--- src/rtl/i2s_pkg.sv ---
// Shared I2S definitions: default sample width and the stereo pair layout used
// by the transmitter wrapper, the receive path and the feeder.
package i2s_pkg;

    localparam int I2S_WIDTH = 16;

    typedef struct packed {
        logic [I2S_WIDTH-1:0] left;
        logic [I2S_WIDTH-1:0] right;
    } stereo_t;

endpackage

--- src/rtl/i2s_sample_fifo.sv ---
// Single-clock FIFO of stereo pairs. Register-based storage, power-of-two depth,
// and an occupancy count that saturates at DEPTH.
module i2s_sample_fifo
    import i2s_pkg::*;
#(
    parameter int DATA_WIDTH = 2 * I2S_WIDTH,
    parameter int DEPTH      = 8,
    localparam int AW        = $clog2(DEPTH),
    localparam int CW        = AW + 1
) (
    input  logic                  clk,
    input  logic                  rst,
    input  logic                  push,
    input  logic                  pop,
    input  logic [DATA_WIDTH-1:0] din,
    output logic [DATA_WIDTH-1:0] head,
    output logic                  full,
    output logic                  empty,
    output logic [CW-1:0]         count
);

    logic [DATA_WIDTH-1:0] mem [DEPTH];
    logic [AW-1:0]         wr_ptr;
    logic [AW-1:0]         rd_ptr;
    logic                  do_push;
    logic                  do_pop;

    assign full    = (count == CW'(DEPTH));
    assign empty   = (count == '0);
    assign do_push = push && !full;
    assign do_pop  = pop && !empty;
    assign head    = mem[rd_ptr];

    // Pointers wrap naturally because DEPTH is a power of two.
    always_ff @(posedge clk or posedge rst) begin
        if (rst) begin
            wr_ptr <= '0;
            rd_ptr <= '0;
            count  <= '0;
        end else begin
            if (do_push) wr_ptr <= wr_ptr + AW'(1);
            if (do_pop)  rd_ptr <= rd_ptr + AW'(1);
            case ({do_push, do_pop})
                2'b10:   count <= count + CW'(1);
                2'b01:   count <= count - CW'(1);
                default: count <= count;
            endcase
        end
    end

    always_ff @(posedge clk) begin
        if (do_push) mem[wr_ptr] <= din;
    end

endmodule

--- src/rtl/i2s_tx_feeder.sv ---
// Sample buffer in front of the I2S transmitter: one pair fetched per ws rise.
// Define I2S_FEEDER_HOLD_ON_UNDERRUN_EN to repeat the last pair on underrun.
module i2s_tx_feeder
    import i2s_pkg::*;
#(
    parameter int WIDTH = I2S_WIDTH,
    parameter int DEPTH = 8
) (
    input  logic                     sclk_i,
    input  logic                     rst_i,
    input  logic                     ws_i,
    input  logic                     sample_valid_i,
    output logic                     sample_ready_o,
    input  logic [WIDTH-1:0]         left_i,
    input  logic [WIDTH-1:0]         right_i,
    output logic [WIDTH-1:0]         leftChan_o,
    output logic [WIDTH-1:0]         rightChan_o,
    output logic [$clog2(DEPTH):0]   fill_o,
    output logic                     underrun_o
);

    typedef struct packed {
        logic [WIDTH-1:0] left;
        logic [WIDTH-1:0] right;
    } pair_t;

    pair_t wr_pair;
    pair_t head_pair;
    logic  ws_q;
    logic  fetch;
    logic  full;
    logic  empty;
    logic  push;
    logic  pop;

    assign wr_pair        = '{left: left_i, right: right_i};
    assign sample_ready_o = !full && !rst_i;
    assign push           = sample_valid_i && sample_ready_o;
    assign fetch          = ws_i && !ws_q;
    assign pop            = fetch && !empty;

    i2s_sample_fifo #(
        .DATA_WIDTH (2 * WIDTH),
        .DEPTH      (DEPTH)
    ) u_fifo (
        .clk   (sclk_i),
        .rst   (rst_i),
        .push  (push),
        .pop   (pop),
        .din   (wr_pair),
        .head  (head_pair),
        .full  (full),
        .empty (empty),
        .count (fill_o)
    );

    // ws_q resets high so a ws_i already high at release is not seen as a rise.
    always_ff @(posedge sclk_i or posedge rst_i) begin
        if (rst_i) begin
            ws_q        <= 1'b1;
            leftChan_o  <= '0;
            rightChan_o <= '0;
            underrun_o  <= 1'b0;
        end else begin
            ws_q       <= ws_i;
            underrun_o <= fetch && empty;
            if (pop) begin
                leftChan_o  <= head_pair.left;
                rightChan_o <= head_pair.right;
            end
`ifndef I2S_FEEDER_HOLD_ON_UNDERRUN_EN
            else if (fetch) begin
                leftChan_o  <= '0;
                rightChan_o <= '0;
            end
`endif
        end
    end

endmodule

--- config.mk ---
export PLATFORM = asap7
export DESIGN_NAME = i2s_tx_feeder
export DESIGN_NICKNAME = d
export VERILOG_FILES = /design/src/rtl/i2s_pkg.sv /design/src/rtl/i2s_sample_fifo.sv /design/src/rtl/i2s_tx_feeder.sv
export SDC_FILE = /design/constraint.sdc
export NUM_CORES = 1
export LEC_CHECK = 0
export ABC_AREA = 1
export BUFFER_PORTS_ARGS = -buffer_cell BUFx2_ASAP7_75t_R
export CORE_ASPECT_RATIO = 1.25
export CORE_MARGIN = 1.5
export CORE_UTILIZATION = 25
export CORNER = BC
export CTS_CLUSTER_SIZE = 16
export DETAILED_ROUTE_END_ITERATION = 16
export GPL_TIMING_DRIVEN = 1
export HOLD_SLACK_MARGIN = 12.0
export PLACE_DENSITY_LB_ADDON = 0.05
export RECOVER_POWER = 100
export SYNTH_ARGS = -nofsm -noshare
export SYNTH_HDL_FRONTEND = slang
export SYNTH_SLANG_ARGS = --single-unit
--- constraint.sdc ---
# times in ps, capacitances in fF
create_clock -name sclk_i -period 485 [get_ports sclk_i]
set_input_delay 72.75 -clock sclk_i [delete_from_list [all_inputs] [get_ports sclk_i]]
set_output_delay 72.75 -clock sclk_i [all_outputs]
set_load 5 [all_outputs]
==> results of run 1 <==
-- layer usage --
layer  vias up  global-route usage [%]  share of wire (%)
M1        5343                       -                  -
M2        7488                   14.97                 45
M3         301                   12.61                 49
M4          81                  0.8164                3.5
M5           0                   1.050                2.1
M6           0                       0                  0
M7           -                       0                  0
-- stage by stage --
step,instance area [um2],utilization (%)
global route,226.8,27.18
floorplan,213.3,-
finish,226.8,27.18
global placement,220.1,26.37
CTS,228.1,27.33
detailed placement,220.1,26.37
-- layout by cell type, fill, tap and decap left out, drive strengths merged --
cell / count
NOR3: 1
AOI21: 2
DFFASRHQN: 44
DFFHQN: 256
NAND2: 266
XOR2: 8
TIEHI: 44
BUF: 138
OA21: 131
AO21: 150
OR3: 1
NOR2: 48
INV: 348
AND3: 35
AND2: 35
OAI21: 272
FA: 1
-- cells by family (layout without fill, tap and decap cells) --
logic type | count (synthesis) | count (layout) | synth area share (%)
AOI/OAI and AO/OA | 555 | 555 | 27.64
buffers and inverters | 443 | 486 | 12.11
and+or+nand+nor | 386 | 386 | 16.33
DFF | 300 | 300 | 43.19
xor gates and xnor gates | 8 | 8 | 0.6067
adders and majority gates | 1 | 1 | 0.09653
other | 1 | 44 | 0.02068
-- worst max path at each step --
| stage | startpoint | to | slack, ps | cells after the start |
|---|---|---|---|---|
| after floorplan | rst_i | u_fifo.count[2] | 146 | 9 |
| after global placement | u_fifo.rd_ptr[0] | leftChan_o[6] | 184 | 6 |
| after detailed placement | u_fifo.rd_ptr[0] | leftChan_o[0] | 181 | 6 |
| after CTS | u_fifo.rd_ptr[0] | leftChan_o[0] | 179 | 6 |
| after global routing | u_fifo.count[1] | u_fifo.mem[7][23] | 90 | 8 |
| final | u_fifo.count[1] | u_fifo.mem[7][26] | 114 | 8 |
-- state kept, by name, indices dropped and copies added (netlist names) --
name	cells
u_fifo.mem	256
leftChan_o	16
rightChan_o	16
u_fifo.count	4
u_fifo.rd_ptr	3
u_fifo.wr_ptr	3
underrun_o	1
ws_q	1
-- final cells by class --
cell class,instances,share of cell area [%]
well taps,298,3.831
tie cells,44,0.8485
clock inverters,1,0.03214
flip-flops and latches,300,40.27
inverters,347,6.718
repair buffers,104,3.516
clock buffers,34,3.413
multi-input cells,950,41.37
-- report_power, final --
| part | switching [mW] | internal [mW] | total, mW |
|---|---|---|---|
| Combinational | 1.32 | 1.01 | 2.32 |
| Sequential | 0.204 | 1.73 | 1.94 |
| Clock | 0.359 | 0.434 | 0.794 |
-- timing repair --
item                      4_1_cts  5_1_grt
hold endpoints to repair        2        0
hold buffers                    3        0
gates resized for setup         0        0
==> flow_summary.ini, run 1 <==
[outcome]
status = finished with violations
violations = capacitance limit

[setup_path]
path_class = reg2reg
rr_startpoint = u_fifo.count[1]
reg2regPathDepth = 8
rrSetupSlack_ps = 114
crit_chain = AND2x2, AOI21x1, NAND2x1, NOR2x1, NAND2x1, BUFx6f, NAND2x1, OAI21x1
cp_slowest_cell = NAND2x1
cp-start-kind = flip-flop
r2r-end = u_fifo.mem[7][26]
max_stage_delay_ps = 131
end_kind = flip-flop
crit_required_ps = 538
crit_family = simple AND/OR/NAND/NOR gates
worstPathArrival_ps = 424
crit_top_cell = NAND2x1
crit_fanout = 32
crit_buf_inv = 1

[layout]
finalNonFillerCells = 2078
syn_to_final_growth_pct = 7.253
drive_gt1_share_pct = 17.75
multiInputGateArea_um2 = 93.84
fillCellCount = 3911
antenna_cells = 0
ff_latch_area_um2 = 91.33
nNetsFinal = 1806

[global_routing]
grt_usage_pct = 6.088
grt_pass1_vias = 12300
grt_max_degree = 50
overflow = 0
grt_pass1_wl_um = 7704

[timing]
maxSlewViolCount = 0
hold_viol = 0
finalWorstSetupSlack_ps = 114.0
tightest_slew_ps = 307.6
max_freq_mhz = 2695
whs_ps = 19.46
finClkSkew_ps = 7.058
timing.final.crit_share_pct = 76.50
rsz0062_at_grt = false
setup_violations = 0
max_slew_margin_pct = 3.881
fin_tns_setup_ps = 0
fin_crit_ps = 371.0

[drt]
vias = 13210
via_per_inst = 6.359
final_antenna_net_count = 0
drtIter0Drc = 142
drc = 0
wl_m2_um = 2399
first_pass_iters = 4
routedWlPerCell_um = 2.538
wl_m3_um = 2579
wl_um = 5275
route.m4.wl_um = 185

[hold_path]
hold_path.class = in2reg
worstHoldEndpoint = u_fifo.mem[2][30]
hold_start = left_i[14]
min_path_cells = 2

[clock_tree]
cts_setup_buffers = 0
tritoncts = built
cts.sinks = 300
clockBufferDepth = 3
clk_latency_ps = 71
h-tree-depth = 1
clk_pin_slew_ps = 12
cts_root_buffer = BUFx8
cts_buffers = 22

[yosys]
synth_top_cells_by_count = 345 x INVx1, 272 x OAI21x1, 257 x NAND2x1
synth_cells = 1694
synthArstFlopShare_pct = 14.67
seq_area_frac_synth_pct = 43.19
synth_seq_cells = 300
synth_top_area_cell = DFFHQNx1
netlist_area_um2 = 211.5
syn_area_per_cell_um2 = 0.1248
yosys_warnings = 1
ys_types = 26
ys_top_cells_by_area = DFFHQNx1 35%, OAI21x1 15%, NAND2x1 11%, DFFASRHQNx1 7.9%, INVx1 7.1%
ys.flop_type = DFFHQNx1
synth_top_cell_area_share_pct = 35.30
yosys.cell_count.top_type = INVx1

[die]
die_y_um = 35.52
pin_count = 74
core-area_um2 = 834.5
rows = 119
dieWidth_um = 29.01
die_area_mm2 = 0.001030
initial_utilization_pct = 25.34

[power]
ir_worst_vdd_uv = 3845
power-per-cell-area_mw_per_mm2 = 22280
p_total_mw = 5.054
p_leak_nw = 122.5

[placed_design]
placedCellCount = 2040
port_buffers = 73
dp_hpwl_um = 3154
pre_cts_ws_ps = 181.4
gp_congestion = 0.5206

[flow_run]
drv_cap = 1
Note: power is estimated with default switching activity, not from simulation.
==> inputs of run 2 (changes only) <==
clock period = 300 ps   (was 485 ps; I/O delays follow)
==> flow_summary.ini, run 2 (synthesis gave the netlist of run 1 again) <==
[outcome]
status = finished, final reports clean

[drt]
vias = 13680
final_antenna_net_count = 0
drtIter0Drc = 172
first_pass_iters = 3
via_per_inst = 6.325
drc = 0
routedWlPerCell_um = 2.538
route.m4.wl_um = 178
wl_m3_um = 2732
wl_m2_um = 2460
wl_um = 5490

[clock_tree]
cts_buffers = 22
cts_setup_buffers = 0
tritoncts = built
clk_latency_ps = 70
h-tree-depth = 1
clockBufferDepth = 3
cts_root_buffer = BUFx8
clk_pin_slew_ps = 12
cts.sinks = 300

[die]
pin_count = 74
die_y_um = 35.52
initial_utilization_pct = 25.34
dieWidth_um = 29.01
rows = 119
die_area_mm2 = 0.001030
core-area_um2 = 834.5

[power]
power-per-cell-area_mw_per_mm2 = 35260
ir_worst_vdd_uv = 13040
p_total_mw = 8.258
p_leak_nw = 129.8

[layout]
post-route-util_pct = 28.06
syn_to_final_growth_pct = 10.74
ff_latch_area_um2 = 91.33
final_common_cell = INVx1
largest_reg_flops = 256
antenna_cells = 0
regMostFlops = u_fifo.mem
final_area_um2 = 234.2
reg_top3 = u_fifo.mem: 256 flops, leftChan_o: 16 flops, rightChan_o: 16 flops
fillCellCount = 3981
final_cell_mix = 344 x INVx1, 272 x OAI21x1, 260 x NAND2x1
multiInputGateArea_um2 = 94.19
nNetsFinal = 1891
drive_gt1_share_pct = 21.88

[global_routing]
grt_pass1_vias = 12830
busiest_layer = M2
globalRoutem4Util_pct = 0.7902
grt_usage_pct = 6.368
grt_pass1_wl_um = 8049
grt_max_degree = 48
grtUsagem2_pct = 15.33
overflow = 0
use_m3_pct = 13.52

[timing]
max_slew_margin_pct = 39.89
fin_tns_setup_ps = 0
setup_violations = 0
rsz0062_at_grt = false
timing.final.crit_share_pct = 90.09
max_freq_mhz = 3700
fin_crit_ps = 270.3
finClkSkew_ps = 6.952
hold_viol = 0
maxSlewViolCount = 0
tightest_slew_ps = 192.4

[setup_path]
end_kind = flip-flop
crit_fanout = 14
crit_required_ps = 354
worstPathArrival_ps = 325
path_class = reg2reg
cp-start-kind = flip-flop

[placed_design]
postPlaceCellArea_um2 = 222.8
gp_congestion = 0.5239
dp_hpwl_um = 3401
port_buffers = 73

[flow_run]
drv_cap = 0

[hold_path]
hold_path.class = in2reg
run 2: metrics by stage:
step / hold slack [ps] / setup slack [ps] / instances
after detailed placement: 44.19 / 54.32 / 2063
after CTS: 12.11 / 46.44 / 2163
final: 17.08 / 29.72 / 2163
after global routing: 14.99 / 18.41 / 2163
after floorplan: 35.03 / 49.29 / 1737
after global placement: 44.31 / 55.38 / 2063
run 2: worst max-delay path, stage by stage, from the launching register on:
cell,delay (ps)
DFFASRHQNx1,64
INVx4,8
NOR2x1,9
AOI21x1,12
NAND2x2,14
NOR2x1,28
NAND2x2,42
BUFx2,43
NAND2x1,13
OAI21x1,7
run 2: what timing repair did:
| action | in CTS | in global routing |
|---|---|---|
| hold buffers | 65 | 0 |
| gates resized for setup | 0 | 0 |
| hold endpoints to repair | 200 | 0 |
run 2: report_power, final:
group / total (mW) / internal (mW) / leakage (nW) / switching, mW
Clock: 1.28 / 0.702 / 7.51 / 0.582
Combinational: 3.85 / 1.66 / 77.3 / 2.19
Sequential: 3.12 / 2.80 / 45.1 / 0.319
run 2: routing by layer:
metal	vias up	part of all wire (%)
M1	5513	-
M2	7780	45
M3	296	50
M4	93	3.2
M5	0	2.1
M6	0	0
M7	-	0
run 2: worst paths after layout:
path                                   from           endpoint  slack (ps)  cells past startpoint
setup reg to reg            u_fifo.count[2]  u_fifo.mem[7][30]          30                      9
setup / recovery            u_fifo.count[2]  u_fifo.mem[7][30]          30                      9
min in group asynchronous             rst_i    u_fifo.count[3]          46                      4
hold reg to reg            u_fifo.mem[2][0]   u_fifo.mem[2][0]          45                      2
max in group asynchronous             rst_i               ws_q         183                      4
hold / removal               sample_valid_i    u_fifo.count[2]          17                      5
run 2: final cells by class:
cell class	instances	share of cell area, %
inverter	347	6.512
tap	298	3.711
clock buffer	34	3.306
clock inverter	1	0.03113
sequential	300	39.00
timing repair buffer	189	6.400
multi-input combinational	950	40.22
tie	44	0.8218
